$ cat src/rtl/mips_mem_pkg.sv
// Shared encodings for the narrow-store read-modify-write unit.
// Store types, FSM state codes and the default ack timeout.
package mips_mem_pkg;

   localparam logic [1:0] ST_SW  = 2'b00;
   localparam logic [1:0] ST_SH  = 2'b01;
   localparam logic [1:0] ST_SB  = 2'b10;
   localparam logic [1:0] ST_BAD = 2'b11;

   localparam logic [1:0] S_IDLE  = 2'd0;
   localparam logic [1:0] S_READ  = 2'd1;
   localparam logic [1:0] S_WRITE = 2'd2;
   localparam logic [1:0] S_DONE  = 2'd3;

   localparam int TIMEOUT_DEF = 16;

   function automatic logic is_misaligned(
      input logic [1:0] t,
      input logic [1:0] a
   );
      return (t == ST_BAD)
          || (t == ST_SW && a != 2'b00)
          || (t == ST_SH && a[0]);
   endfunction

endpackage

$ cat src/rtl/byte_lane_merge.sv
// Little-endian lane merge of store data into an old memory word.
// sb replaces one byte lane, sh one half lane, sw the whole word.
module byte_lane_merge
   import mips_mem_pkg::*;
(
   input  logic [31:0] old,
   input  logic [31:0] data,
   input  logic [1:0]  stype,
   input  logic [1:0]  off,
   output logic [31:0] word
);

   always_comb begin
      word = old;
      unique case (1'b1)
         stype == ST_SB: word[{off, 3'b000} +: 8]         = data[7:0];
         stype == ST_SH: word[{off[1], 4'b0000} +: 16]    = data[15:0];
         stype == ST_SW: word                             = data;
         default: ;
      endcase
   end

endmodule

$ cat src/rtl/store_narrow_rmw.sv
// Store unit: sw writes directly, sh/sb do read-merge-write.
// Misaligned stores finish without touching memory.
module store_narrow_rmw
   import mips_mem_pkg::*;
#(
   parameter int TIMEOUT = TIMEOUT_DEF
) (
   input  logic        clk,
   input  logic        rst,
   input  logic        start,
   input  logic [1:0]  store_type,
   input  logic [31:0] addr,
   input  logic [31:0] wdata,
   output logic        busy,
   output logic        done,
   output logic        misaligned,
   output logic        timeout,
   output logic        mem_req,
   output logic        mem_we,
   output logic [31:0] mem_addr,
   output logic [31:0] mem_wdata,
   input  logic        mem_ack,
   input  logic [31:0] mem_rdata
);

   localparam int CW = $clog2(TIMEOUT + 1);
   localparam logic [CW-1:0] LIM = CW'(TIMEOUT - 1);

   logic [1:0]    state;
   logic [1:0]    stype_r;
   logic [1:0]    off_r;
   logic [31:0]   wdata_r;
   logic          mis_r;
   logic          to_r;
   logic [CW-1:0] cnt;
   logic [31:0]   merged;

   byte_lane_merge u_merge (
      .old   (mem_rdata),
      .data  (wdata_r),
      .stype (stype_r),
      .off   (off_r),
      .word  (merged)
   );

   always_ff @(posedge clk) begin
      if (rst) begin
         state      <= S_IDLE;
         stype_r    <= ST_SW;
         off_r      <= 2'b00;
         wdata_r    <= '0;
         mis_r      <= 1'b0;
         to_r       <= 1'b0;
         cnt        <= '0;
         busy       <= 1'b0;
         done       <= 1'b0;
         misaligned <= 1'b0;
         timeout    <= 1'b0;
         mem_req    <= 1'b0;
         mem_we     <= 1'b0;
         mem_addr   <= '0;
         mem_wdata  <= '0;
      end else begin
         unique case (state)
            S_IDLE: begin
               done       <= 1'b0;
               misaligned <= 1'b0;
               timeout    <= 1'b0;
               if (start) begin
                  stype_r <= store_type;
                  off_r   <= addr[1:0];
                  wdata_r <= wdata;
                  busy    <= 1'b1;
                  cnt     <= '0;
                  to_r    <= 1'b0;
                  mis_r   <= is_misaligned(store_type, addr[1:0]);
                  if (is_misaligned(store_type, addr[1:0])) begin
                     state <= S_DONE;
                  end else if (store_type == ST_SW) begin
                     mem_addr  <= {addr[31:2], 2'b00};
                     mem_wdata <= wdata;
                     mem_req   <= 1'b1;
                     mem_we    <= 1'b1;
                     state     <= S_WRITE;
                  end else begin
                     mem_addr <= {addr[31:2], 2'b00};
                     mem_req  <= 1'b1;
                     mem_we   <= 1'b0;
                     state    <= S_READ;
                  end
               end
            end
            S_READ: begin
               if (mem_ack) begin
                  mem_wdata <= merged;
                  mem_req   <= 1'b0;
                  cnt       <= '0;
                  state     <= S_WRITE;
               end else if (cnt == LIM) begin
                  mem_req <= 1'b0;
                  to_r    <= 1'b1;
                  state   <= S_DONE;
               end else begin
                  cnt <= cnt + 1'b1;
               end
            end
            S_WRITE: begin
               // coming from READ, req idles one cycle before the write
               if (!mem_req) begin
                  mem_req <= 1'b1;
                  mem_we  <= 1'b1;
                  cnt     <= '0;
               end else if (mem_ack) begin
                  mem_req <= 1'b0;
                  mem_we  <= 1'b0;
                  state   <= S_DONE;
               end else if (cnt == LIM) begin
                  mem_req <= 1'b0;
                  mem_we  <= 1'b0;
                  to_r    <= 1'b1;
                  state   <= S_DONE;
               end else begin
                  cnt <= cnt + 1'b1;
               end
            end
            S_DONE: begin
               done       <= 1'b1;
               misaligned <= mis_r;
               timeout    <= to_r;
               busy       <= 1'b0;
               mem_we     <= 1'b0;
               state      <= S_IDLE;
            end
         endcase
      end
   end

endmodule

$ cat config.mk
export PLATFORM = ihp-sg13g2
export DESIGN_NAME = store_narrow_rmw
export DESIGN_NICKNAME = d
export VERILOG_FILES = /design/src/rtl/mips_mem_pkg.sv /design/src/rtl/byte_lane_merge.sv /design/src/rtl/store_narrow_rmw.sv
export SDC_FILE = /design/constraint.sdc
export NUM_CORES = 1
export LEC_CHECK = 0
export ABC_AREA = 1
export BUFFER_PORTS_ARGS = -buffer_cell sg13g2_buf_2
export CAP_MARGIN = 20
export CORE_UTILIZATION = 59
export DETAILED_ROUTE_END_ITERATION = 10
export PLACE_DENSITY = 0.88
export SLEW_MARGIN = 30
export SYNTH_ARGS = -nofsm -noshare
export SYNTH_HDL_FRONTEND = slang
export SYNTH_SLANG_ARGS = --single-unit
$ cat constraint.sdc
create_clock -name clk -period 2.8 [get_ports clk]
set_clock_uncertainty 0.2 [all_clocks]
set_input_delay 0.14 -clock clk [delete_from_list [all_inputs] [get_ports clk]]
set_output_delay 0.14 -clock clk [all_outputs]
set_load 0.005 [all_outputs]
==> results of run 1 <==
## layout make-up
class,instances,area (um^2)
fill,626,2562
timing repair buffer,342,3779
multi-input combinational,552,4647
sequential,113,5536
inverter,91,515.3
tie,115,834.6
clock inverter,15,81.65
clock buffer,49,856.4
## cell usage in the layout (no fill, tap or decap), drive strengths merged, types with 29 or more instances in the layout
| cell type | count |
|---|---|
| a21oi | 118 |
| buf | 282 |
| dfrbpq | 113 |
| dlygate4sd3 | 109 |
| inv | 106 |
| nand2 | 157 |
| nor2 | 98 |
| nor2b | 29 |
| o21ai | 91 |
| tiehi | 113 |
## where the power goes
part | switching [mW] | internal [mW]
sequential | 0.112 | 2.51
clock | 0.553 | 0.863
combinational | 0.650 | 0.463
total | 1.32 | 3.84
## per-layer routing
metal	part of all wire, %	track usage [%]
Metal2	52	37.81
Metal4	8.2	1.269
Metal5	0.14	0
Metal3	40	18.94
## Yosys cell counts, drive strengths merged (11+ instances only)
| cell type | count | area, um^2 |
|---|---|---|
| nand4 | 16 | 174.2 |
| inv | 91 | 515.3 |
| nor2 | 98 | 740.3 |
| buf | 56 | 629.6 |
| dfrbpq | 113 | 5536 |
| nor2b | 29 | 263.1 |
| a21oi | 118 | 1076 |
| nand2b | 11 | 99.79 |
| nand3 | 25 | 226.8 |
| nand2 | 157 | 1168 |
| o21ai | 91 | 825.6 |
## flip-flops by register name (all words and copies together), names as in the netlist
| register | flops |
|---|---|
| to_r | 1 |
| timeout | 1 |
| mem_addr | 30 |
| mem_wdata | 32 |
| cnt | 5 |
| off_r | 2 |
| misaligned | 1 |
| done | 1 |
| mem_we | 1 |
| mem_req | 1 |
| stype_r | 2 |
| state | 2 |
| mis_r | 1 |
| busy | 1 |
| wdata_r | 32 |
## metrics by stage
stage | instances | setup slack (ns) | hold slack [ns] | utilization, %
2_1_floorplan | 927 | 1.475 | 0.05179 | -
3_3_place_gp | 1104 | 1.005 | 0.07381 | 71.93
3_5_place_dp | 1104 | 0.9752 | 0.07555 | 71.93
4_1_cts | 1277 | 0.7970 | 0.06258 | 86.38
5_1_grt | 1277 | 0.5831 | 0.06982 | 86.38
6_report | 1277 | 0.7282 | 0.07801 | 86.38
## worst max-delay path, stage by stage, from the launching register on
cell,delay (ns)
dfrbpq_1,0.23
inv_4,0.05
nand2_2,0.08
nor2_1,0.22
nand2_1,0.21
o21ai_1,0.15
dlygate4sd3_1,0.40
a21oi_1,0.03
dlygate4sd3_1,0.38
## worst min-delay path by stage
stage	from	end	slack, ns	depth (start not counted)
global route	rst	mem_wdata[27]	0.07	3
detailed placement	cnt[4]	cnt[4]	0.08	1
global placement	mem_addr[15]	mem_addr[15]	0.07	2
CTS	wdata[20]	wdata_r[20]	0.06	4
finish	rst	mem_wdata[27]	0.08	3
floorplan	wdata[31]	wdata_r[31]	0.05	2
## logic make-up (layout without fill, tap and decap cells)
| group | after synthesis | after routing | share of synthesized area (%) |
|---|---|---|---|
| simple gates | 340 | 340 | 23.92 |
| compound gates | 212 | 212 | 17.05 |
| buf+inv | 147 | 497 | 10.09 |
| flops | 113 | 113 | 48.81 |
| other cells | 2 | 115 | 0.1280 |
## timing repair
action	4_1_cts	5_1_grt
endpoints found under the hold margin	109	0
gates resized for setup	0	0
hold buffers	109	0
==> results.sh, run 1 <==
export IMPL_gr_total_overflow=0
export IMPL_nets=1366
export IMPL_cts_setup_buffers=0
export IMPL_placed_area_um2=13530
export IMPL_core_um2=18810
export IMPL_clock_sinks=113
export IMPL_antenna_found_initial=0
export IMPL_drcViolationCount=0
export IMPL_drv_fanout=1
export IMPL_gp_congestion=0.5638
export IMPL_die_h_um=173.7
export IMPL_netlist_instances=814
export IMPL_relSlewSlack_pct=81.36
export IMPL_nWellTaps=0
export IMPL_powerDensity_nw_per_um2=317.0
export IMPL_crit_path_end_kind="flop"
export IMPL_worstSetupEndpoint="mem_addr[24]"
export IMPL_num_vias=7218
export IMPL_tightest_slew_ns=0.4673
export IMPL_pin_count=172
export IMPL_start_util_pct=60.29
export IMPL_status="complete, but fails checks"
export IMPL_power_leakage_nw=301.1
export IMPL_final_setup_tns_ns=0
export IMPL_cts_root_buffer="buf_4"
export IMPL_violations="max-fanout violations"
export IMPL_dr_pass1_iters=5
export IMPL_finalInstanceArea_um2=16250
export IMPL_syn_area_per_cell_um2=13.93
export IMPL_htreeDepth=5
export IMPL_clk_latency_ns=0.42
export IMPL_port_buffers=169
export IMPL_tritoncts="built"
export IMPL_critPathMaxFanout=7
export IMPL_period_needed_ns=2.072
export IMPL_fin_crit_sh_pct=73.99
export IMPL_rsz0062_at_grt="false"
export IMPL_ir_worst_vdd_uv=17060
export IMPL_drive_gt1_share_pct=18.72
export IMPL_r2r_cells=8
export IMPL_diodes=0
export IMPL_wl_metal4_um=2589
export IMPL_r2r_slack_ns=0.73
export IMPL_startpoint="state[1]"
export IMPL_clockBufferDepth=3
export IMPL_max_cap_viol_count=0
export IMPL_wire_per_inst_um=24.87
export IMPL_grt_use_total_pct=13.89
export IMPL_timing_rr_end="mem_addr[24]"
export IMPL_arrival_ns=2.18
export IMPL_grt_pass1_vias=6976
export IMPL_die_area_um2=30150
export IMPL_via_per_inst=5.652
export IMPL_r2r_start="state[1]"
export IMPL_dp_hpwl_um=20040
export IMPL_max_freq_ghz=0.4827
export IMPL_hold_viol=0
export IMPL_start_kind="flop"
export IMPL_yosys_warnings=1
export IMPL_yosys_cell_types_count=26
export IMPL_drtIter0Drc=500
export IMPL_numCtsBuffers=49
export IMPL_fin_total_pwr_mw=5.151
export IMPL_wl_metal3_um=12660
export IMPL_totalWireLength_um=31760
export IMPL_synth_seq_cells=113
export IMPL_area_growth_pct=43.27
export IMPL_drt_metal2_wl_um=16460
export IMPL_grt_max_degree=17
export IMPL_criticalPathCategory="reg2reg"
export IMPL_clkTransAtPathRegs_ns=0.04
export IMPL_finalSetupViolations=0
export IMPL_die_x_um=173.7
export IMPL_grt_pass1_wl_um=48770
export IMPL_worstHoldPathType="in2reg"
export IMPL_synth_top_flop_cell="dfrbpq_1"
export IMPL_synth_seq_area_share_pct=48.81
export IMPL_drtAntennaViolNets=0
export IMPL_num_rows=36
export IMPL_worstPathRequired_ns=2.90
export IMPL_drv_slew=0
export IMPL_syn_cell_area_um2=11340
Note: power is estimated with default switching activity, not from simulation.
==> run 2, diff against run 1 <==
--- a/config.mk
+++ b/config.mk
@@ -5,12 +5,12 @@
 export SDC_FILE = /design/constraint.sdc
 export NUM_CORES = 1
 export LEC_CHECK = 0
-export ABC_AREA = 1
+export ABC_AREA = 0
 export BUFFER_PORTS_ARGS = -buffer_cell sg13g2_buf_2
 export CAP_MARGIN = 20
-export CORE_UTILIZATION = 59
+export CORE_UTILIZATION = 49
 export DETAILED_ROUTE_END_ITERATION = 10
-export PLACE_DENSITY = 0.88
+export PLACE_DENSITY = 0.79
 export SLEW_MARGIN = 30
 export SYNTH_ARGS = -nofsm -noshare
 export SYNTH_HDL_FRONTEND = slang
==> constraint.sdc (replaced) <==
create_clock -name clk -period 1.74 [get_ports clk]
set_clock_uncertainty 0.2 [all_clocks]
set_input_delay 0.087 -clock clk [delete_from_list [all_inputs] [get_ports clk]]
set_output_delay 0.087 -clock clk [all_outputs]
set_load 0.005 [all_outputs]
==> results.sh, run 2 <==
export IMPL_htreeDepth=5
export IMPL_core_um2=21100
export IMPL_synth_top_flop_cell="dfrbpq_1"
export IMPL_power_leakage_nw=439.8
export IMPL_pwr_share_seq_pct=44.5
export IMPL_yosys_warnings=1
export IMPL_synth_seq_area_share_pct=52.02
export IMPL_hold_ws_ns=0.06871
export IMPL_fin_total_pwr_mw=8.645
export IMPL_via_per_inst=5.826
export IMPL_yosysTopAreaCell="dfrbpq_1"
export IMPL_die_x_um=182.4
export IMPL_grt_max_degree=17
export IMPL_port_buffers=169
export IMPL_synthTopCellsByArea="dfrbpq_1 (52%), nand2_1 (9.9%), o21ai_1 (7.7%)"
export IMPL_yosys_cell_types_count=32
export IMPL_criticalPathCategory="reg2reg"
export IMPL_num_vias=6688
export IMPL_worstHoldPathType="in2reg"
export IMPL_cts_root_buffer="buf_8"
export IMPL_max_freq_ghz=0.6104
export IMPL_powerDensity_nw_per_um2=528.0
export IMPL_p_comb_share_pct=11.3
export IMPL_max_cap_viol_count=0
export IMPL_numCtsBuffers=49
export IMPL_start_kind="flop"
export IMPL_dr_pass1_iters=5
export IMPL_wire_per_inst_um=26.72
export IMPL_tritoncts="built"
export IMPL_final_common_cell="buf_2"
export IMPL_area_growth_pct=53.88
export IMPL_clkTransAtPathRegs_ns=0.02
export IMPL_nWellTaps=0
export IMPL_p_clk_share_pct=44.3
export IMPL_totalWireLength_um=30670
export IMPL_yosysMostFrequentCell="nand2_1"
export IMPL_synth_seq_cells=113
export IMPL_intPower_mw=6.950
export IMPL_worstPathRequired_ns=1.78
export IMPL_gr_total_overflow=0
export IMPL_fin_crit_sh_pct=94.15
export IMPL_antenna_found_initial=0
export IMPL_final_setup_tns_ns=0
export IMPL_grt_pass1_vias=6603
export IMPL_nets=1237
export IMPL_hold_depth=4
export IMPL_die_area_um2=33260
export IMPL_num_rows=38
export IMPL_final_cells=1148
export IMPL_syn_area_per_cell_um2=15.81
export IMPL_synth_common_cells="nand2_1 (145), dfrbpq_1 (113), o21ai_1 (90), a21oi_1 (89), buf_1 (41)"
export IMPL_r2r_slack_ns=0.10
export IMPL_r2r_cells=6
export IMPL_die_h_um=182.4
export IMPL_relSlewSlack_pct=83.74
export IMPL_grt_pass1_wl_um=46470
export IMPL_dp_hpwl_um=20430
export IMPL_start_util_pct=50.44
export IMPL_diodes=0
export IMPL_period_needed_ns=1.638
export IMPL_grt_use_total_pct=12.28
export IMPL_drtAntennaViolNets=0
export IMPL_drcViolationCount=0
export IMPL_drv_fanout=1
export IMPL_drtIter0Drc=598
export IMPL_drv_slew=0
export IMPL_mostFrequentLayoutCells="buf_2 (176), nand2_1 (144), dfrbpq_1 (113), tiehi (113), dlygate4sd3_1 (108)"
export IMPL_wl_metal3_um=13150
export IMPL_violations="max-fanout violations"
export IMPL_finalSetupViolations=0
export IMPL_clock_sinks=113
export IMPL_top_regs="mem_wdata: 32 flops, wdata_r: 32 flops, mem_addr: 30 flops"
export IMPL_clockBufferDepth=3
export IMPL_pin_count=172
export IMPL_r2r_start="state[1]"
export IMPL_critPathMaxFanout=8
export IMPL_holdPathEnd="mem_addr[31]"
export IMPL_syn_cell_area_um2=10640
export IMPL_netlist_instances=673
export IMPL_arrival_ns=1.68
export IMPL_startpoint="state[1]"
export IMPL_swShare_pct=19.61
export IMPL_drive_gt1_share_pct=20.30
export IMPL_yosys_area_top_type_share_pct=52.02
export IMPL_status="complete, but fails checks"
export IMPL_clk_latency_ns=0.37
export IMPL_wl_metal4_um=2098
export IMPL_hp_start="addr[31]"
export IMPL_ir_worst_vdd_uv=11020
export IMPL_place_inst=974
export IMPL_p_switching_mw=1.695
export IMPL_crit_path_end_kind="flop"
export IMPL_drt_metal2_wl_um=15400
export IMPL_tightest_slew_ns=0.4078
export IMPL_gp_congestion=0.5774
export IMPL_hold_viol=0
export IMPL_timing_rr_end="wdata_r[26]"
run 2: area by class of cell:
| cell class | count | area (um^2) |
|---|---|---|
| inverters | 20 | 108.9 |
| multi-input cells | 478 | 4389 |
| tie cells | 115 | 834.6 |
| flip-flops and latches | 113 | 5536 |
| repair buffers | 358 | 3921 |
| clock inverters | 15 | 81.65 |
| fillers | 870 | 4723 |
| clock buffers | 49 | 1504 |
run 2: how the worst max path moves through the flow:
| stage | to | slack [ns] | depth (start not counted) |
|---|---|---|---|
| 2_1_floorplan | mem_wdata[24] | 0.34 | 8 |
| 3_3_place_gp | mem_wdata[26] | 0.15 | 7 |
| 3_5_place_dp | mem_wdata[26] | 0.09 | 7 |
| 4_1_cts | wdata_r[13] | 0.07 | 7 |
| 5_1_grt | mem_wdata[3] | -0.005 | 8 |
| 6_report | wdata_r[26] | 0.10 | 6 |
run 2: critical path, stage by stage, from the launching register on:
cell,delay (ns)
dfrbpq_1,0.23
or2_2,0.18
nor2_2,0.17
buf_1,0.20
nand2_1,0.08
a21oi_1,0.06
dlygate4sd3_1,0.38
run 2: repair_timing:
item / in CTS / in global routing
setup endpoints to repair: 0 / 20
setup buffers: 0 / 2
hold buffers: 108 / 0
gates resized for setup: 0 / 2
hold endpoints to repair: 112 / 0
run 2: per-stage QoR:
step / util (%) / cell area (um^2) / setup slack [ns]
floorplan: - / 11460 / 0.3363
detailed placement: 61.64 / 13010 / 0.09360
global placement: 61.64 / 13010 / 0.1509
finish: 77.61 / 16380 / 0.1018
global route: 77.61 / 16380 / -0.004765
CTS: 77.52 / 16360 / 0.07465
run 2: logic make-up (layout without fill, tap and decap cells):
group | after synthesis | count (layout) | share of synthesized area (%)
other | 2 | 115 | 0.1364
AND/OR/NAND/NOR | 238 | 238 | 17.89
buffers and inverters | 80 | 442 | 6.633
flip-flops | 113 | 113 | 52.02
AO/OA/AOI/OAI | 232 | 232 | 21.96
multiplexers | 8 | 8 | 1.364
run 2: routing by layer:
layer	share of wire, %	vias up	global-route usage (%)
Metal1	-	3265	-
Metal3	43	342	18.04
Metal2	50	3079	32.19
Metal5	0.068	-	0
Metal4	6.8	2	0.5538
run 2: power groups by stage:
stage | clock network [mW] | registers, mW | logic [mW]
after global placement | 0 | 3.86 | 0.759
after global routing | 3.99 | 3.86 | 1.07
after floorplan | 0 | 3.83 | 0.492
final | 3.83 | 3.84 | 0.974
after detailed placement | 0 | 3.87 | 0.768
after CTS | 3.84 | 3.84 | 0.932
==> run 3, diff against run 2 <==
--- a/config.mk
+++ b/config.mk
@@ -5,12 +5,12 @@
 export SDC_FILE = /design/constraint.sdc
 export NUM_CORES = 1
 export LEC_CHECK = 0
-export ABC_AREA = 0
+export ABC_AREA = 1
 export BUFFER_PORTS_ARGS = -buffer_cell sg13g2_buf_2
 export CAP_MARGIN = 20
 export CORE_UTILIZATION = 49
 export DETAILED_ROUTE_END_ITERATION = 10
-export PLACE_DENSITY = 0.79
+export PLACE_DENSITY = 0.78
 export SLEW_MARGIN = 30
 export SYNTH_ARGS = -nofsm -noshare
 export SYNTH_HDL_FRONTEND = slang
==> results.sh, run 3 (synthesis gave the netlist of run 1 again) <==
export IMPL_status="complete, but fails checks"
export IMPL_violations="max-fanout violations"
export IMPL_core_um2=22360
export IMPL_antenna_found_initial=0
export IMPL_wire_per_inst_um=23.75
export IMPL_max_cap_viol_count=0
export IMPL_grt_pass1_wl_um=46260
export IMPL_critPathMaxFanout=8
export IMPL_worstHoldPathType="reg2reg"
export IMPL_crit_chain="inv_4 > nand2_2 > nor2_2 > nor2_2 > nand3_1 > buf_1 > buf_1 > nand2b_1 > nand2_1 > a21oi_1"
export IMPL_top_usage_layer="Metal2"
export IMPL_ir_worst_vdd_uv=11560
export IMPL_gp_congestion=0.5657
export IMPL_die_area_um2=35020
export IMPL_rsz0062_at_grt="false"
export IMPL_startpoint="state[1]"
export IMPL_drv_fanout=1
export IMPL_dp_hpwl_um=20920
export IMPL_die_x_um=187.1
export IMPL_fin_ws_ns=0.1115
export IMPL_post_route_util_pct=75.87
export IMPL_clockBufferDepth=3
export IMPL_p_comb_share_pct=18.0
export IMPL_final_cells=1287
export IMPL_totalWireLength_um=30570
export IMPL_hold_ws_ns=0.07979
export IMPL_cts_root_buffer="buf_8"
export IMPL_top_regs="mem_wdata: 32 flops, wdata_r: 32 flops, mem_addr: 30 flops"
export IMPL_fin_total_pwr_mw=9.802
export IMPL_diodes=0
export IMPL_die_h_um=187.1
export IMPL_finalSetupViolations=0
export IMPL_swShare_pct=23.07
export IMPL_port_buffers=169
export IMPL_use_metal3_pct=17.20
export IMPL_arrival_ns=1.65
export IMPL_tightest_slew_ns=0.3923
export IMPL_max_freq_ghz=0.6141
export IMPL_area_growth_pct=49.58
export IMPL_power_leakage_nw=482.1
export IMPL_num_vias=6827
export IMPL_dp_slack_ns=0.1522
export IMPL_clkTransAtPathRegs_ns=0.02
export IMPL_clk_latency_ns=0.36
export IMPL_pin_count=172
export IMPL_numCtsBuffers=49
export IMPL_r2r_start="state[1]"
export IMPL_start_kind="flop"
export IMPL_nets=1376
export IMPL_period_needed_ns=1.628
export IMPL_cp_num_cells=10
export IMPL_grt_pass1_vias=6962
export IMPL_drtAntennaViolNets=0
export IMPL_place_inst=1114
export IMPL_hold_depth=1
export IMPL_crit_family="simple AND/OR/NAND/NOR gates"
export IMPL_htreeDepth=5
export IMPL_critPathBufInv=3
export IMPL_start_util_pct=50.72
export IMPL_intPower_mw=7.540
export IMPL_nWellTaps=0
export IMPL_hold_viol=0
export IMPL_drv_slew=0
export IMPL_use_metal4_pct=0.9240
export IMPL_num_rows=39
export IMPL_slowest_delay_ns=0.24
export IMPL_drive_gt1_share_pct=18.96
export IMPL_p_clk_share_pct=38.9
export IMPL_tritoncts="built"
export IMPL_dr_pass1_iters=5
export IMPL_pwr_share_seq_pct=43.1
export IMPL_gr_usage_metal2_pct=29.67
export IMPL_final_common_cell="buf_2"
export IMPL_r2r_cells=10
export IMPL_mostFrequentLayoutCells="buf_2 (172), nand2_1 (149), a21oi_1 (117)"
export IMPL_clock_sinks=113
export IMPL_placed_area_um2=13620
export IMPL_cp_slowest_cell="dfrbpq_1"
export IMPL_relSlewSlack_pct=84.35
export IMPL_drcViolationCount=0
export IMPL_grt_max_degree=17
export IMPL_via_per_inst=5.305
export IMPL_crit_path_end_kind="flop"
export IMPL_gr_total_overflow=0
export IMPL_final_setup_tns_ns=0
export IMPL_finalInstanceArea_um2=16960
export IMPL_hp_start="cnt[4]"
export IMPL_grt_use_total_pct=11.60
export IMPL_criticalPathCategory="reg2reg"
export IMPL_drtIter0Drc=478
export IMPL_worstPathRequired_ns=1.77
export IMPL_p_switching_mw=2.262
export IMPL_fin_crit_sh_pct=93.59
export IMPL_powerDensity_nw_per_um2=577.8
[run 3: path summary, 6_finish.rpt]
check	slack [ns]	end
setup / recovery	0.11	mem_wdata[23]
hold / removal	0.08	cnt[4]
hold reg to reg	0.08	cnt[4]
setup reg to reg	0.11	mem_wdata[23]
[run 3: layout make-up]
class	count	area (um^2)
Clock buffer	49	1504
Multi-Input combinational cell	552	4650
Clock inverter	15	81.65
Inverter	91	515.3
Tie cell	115	834.6
Fill cell	956	5396
Sequential cell	113	5536
Timing Repair Buffer	352	3843
[run 3: repair_timing]
action | 4_1_cts | 5_1_grt
setup buffers | 0 | 3
resized for setup | 0 | 1
setup endpoints to repair | 0 | 12
hold buffers | 106 | 0
endpoints found under the hold margin | 108 | 0
[run 3: layer usage]
metal / routed length (um) / vias up
Metal1: - / 3528
Metal2: 16030 / 2998
Metal3: 12780 / 297
Metal4: 1727 / 4
Metal5: 24 / -
[run 3: power groups by stage]
stage	registers [mW]	clock network, mW	logic, mW
CTS	4.22	3.83	1.72
detailed placement	4.24	0	1.54
global route	4.25	3.99	1.96
global placement	4.24	0	1.51
finish	4.22	3.81	1.77
floorplan	4.19	0	1.10
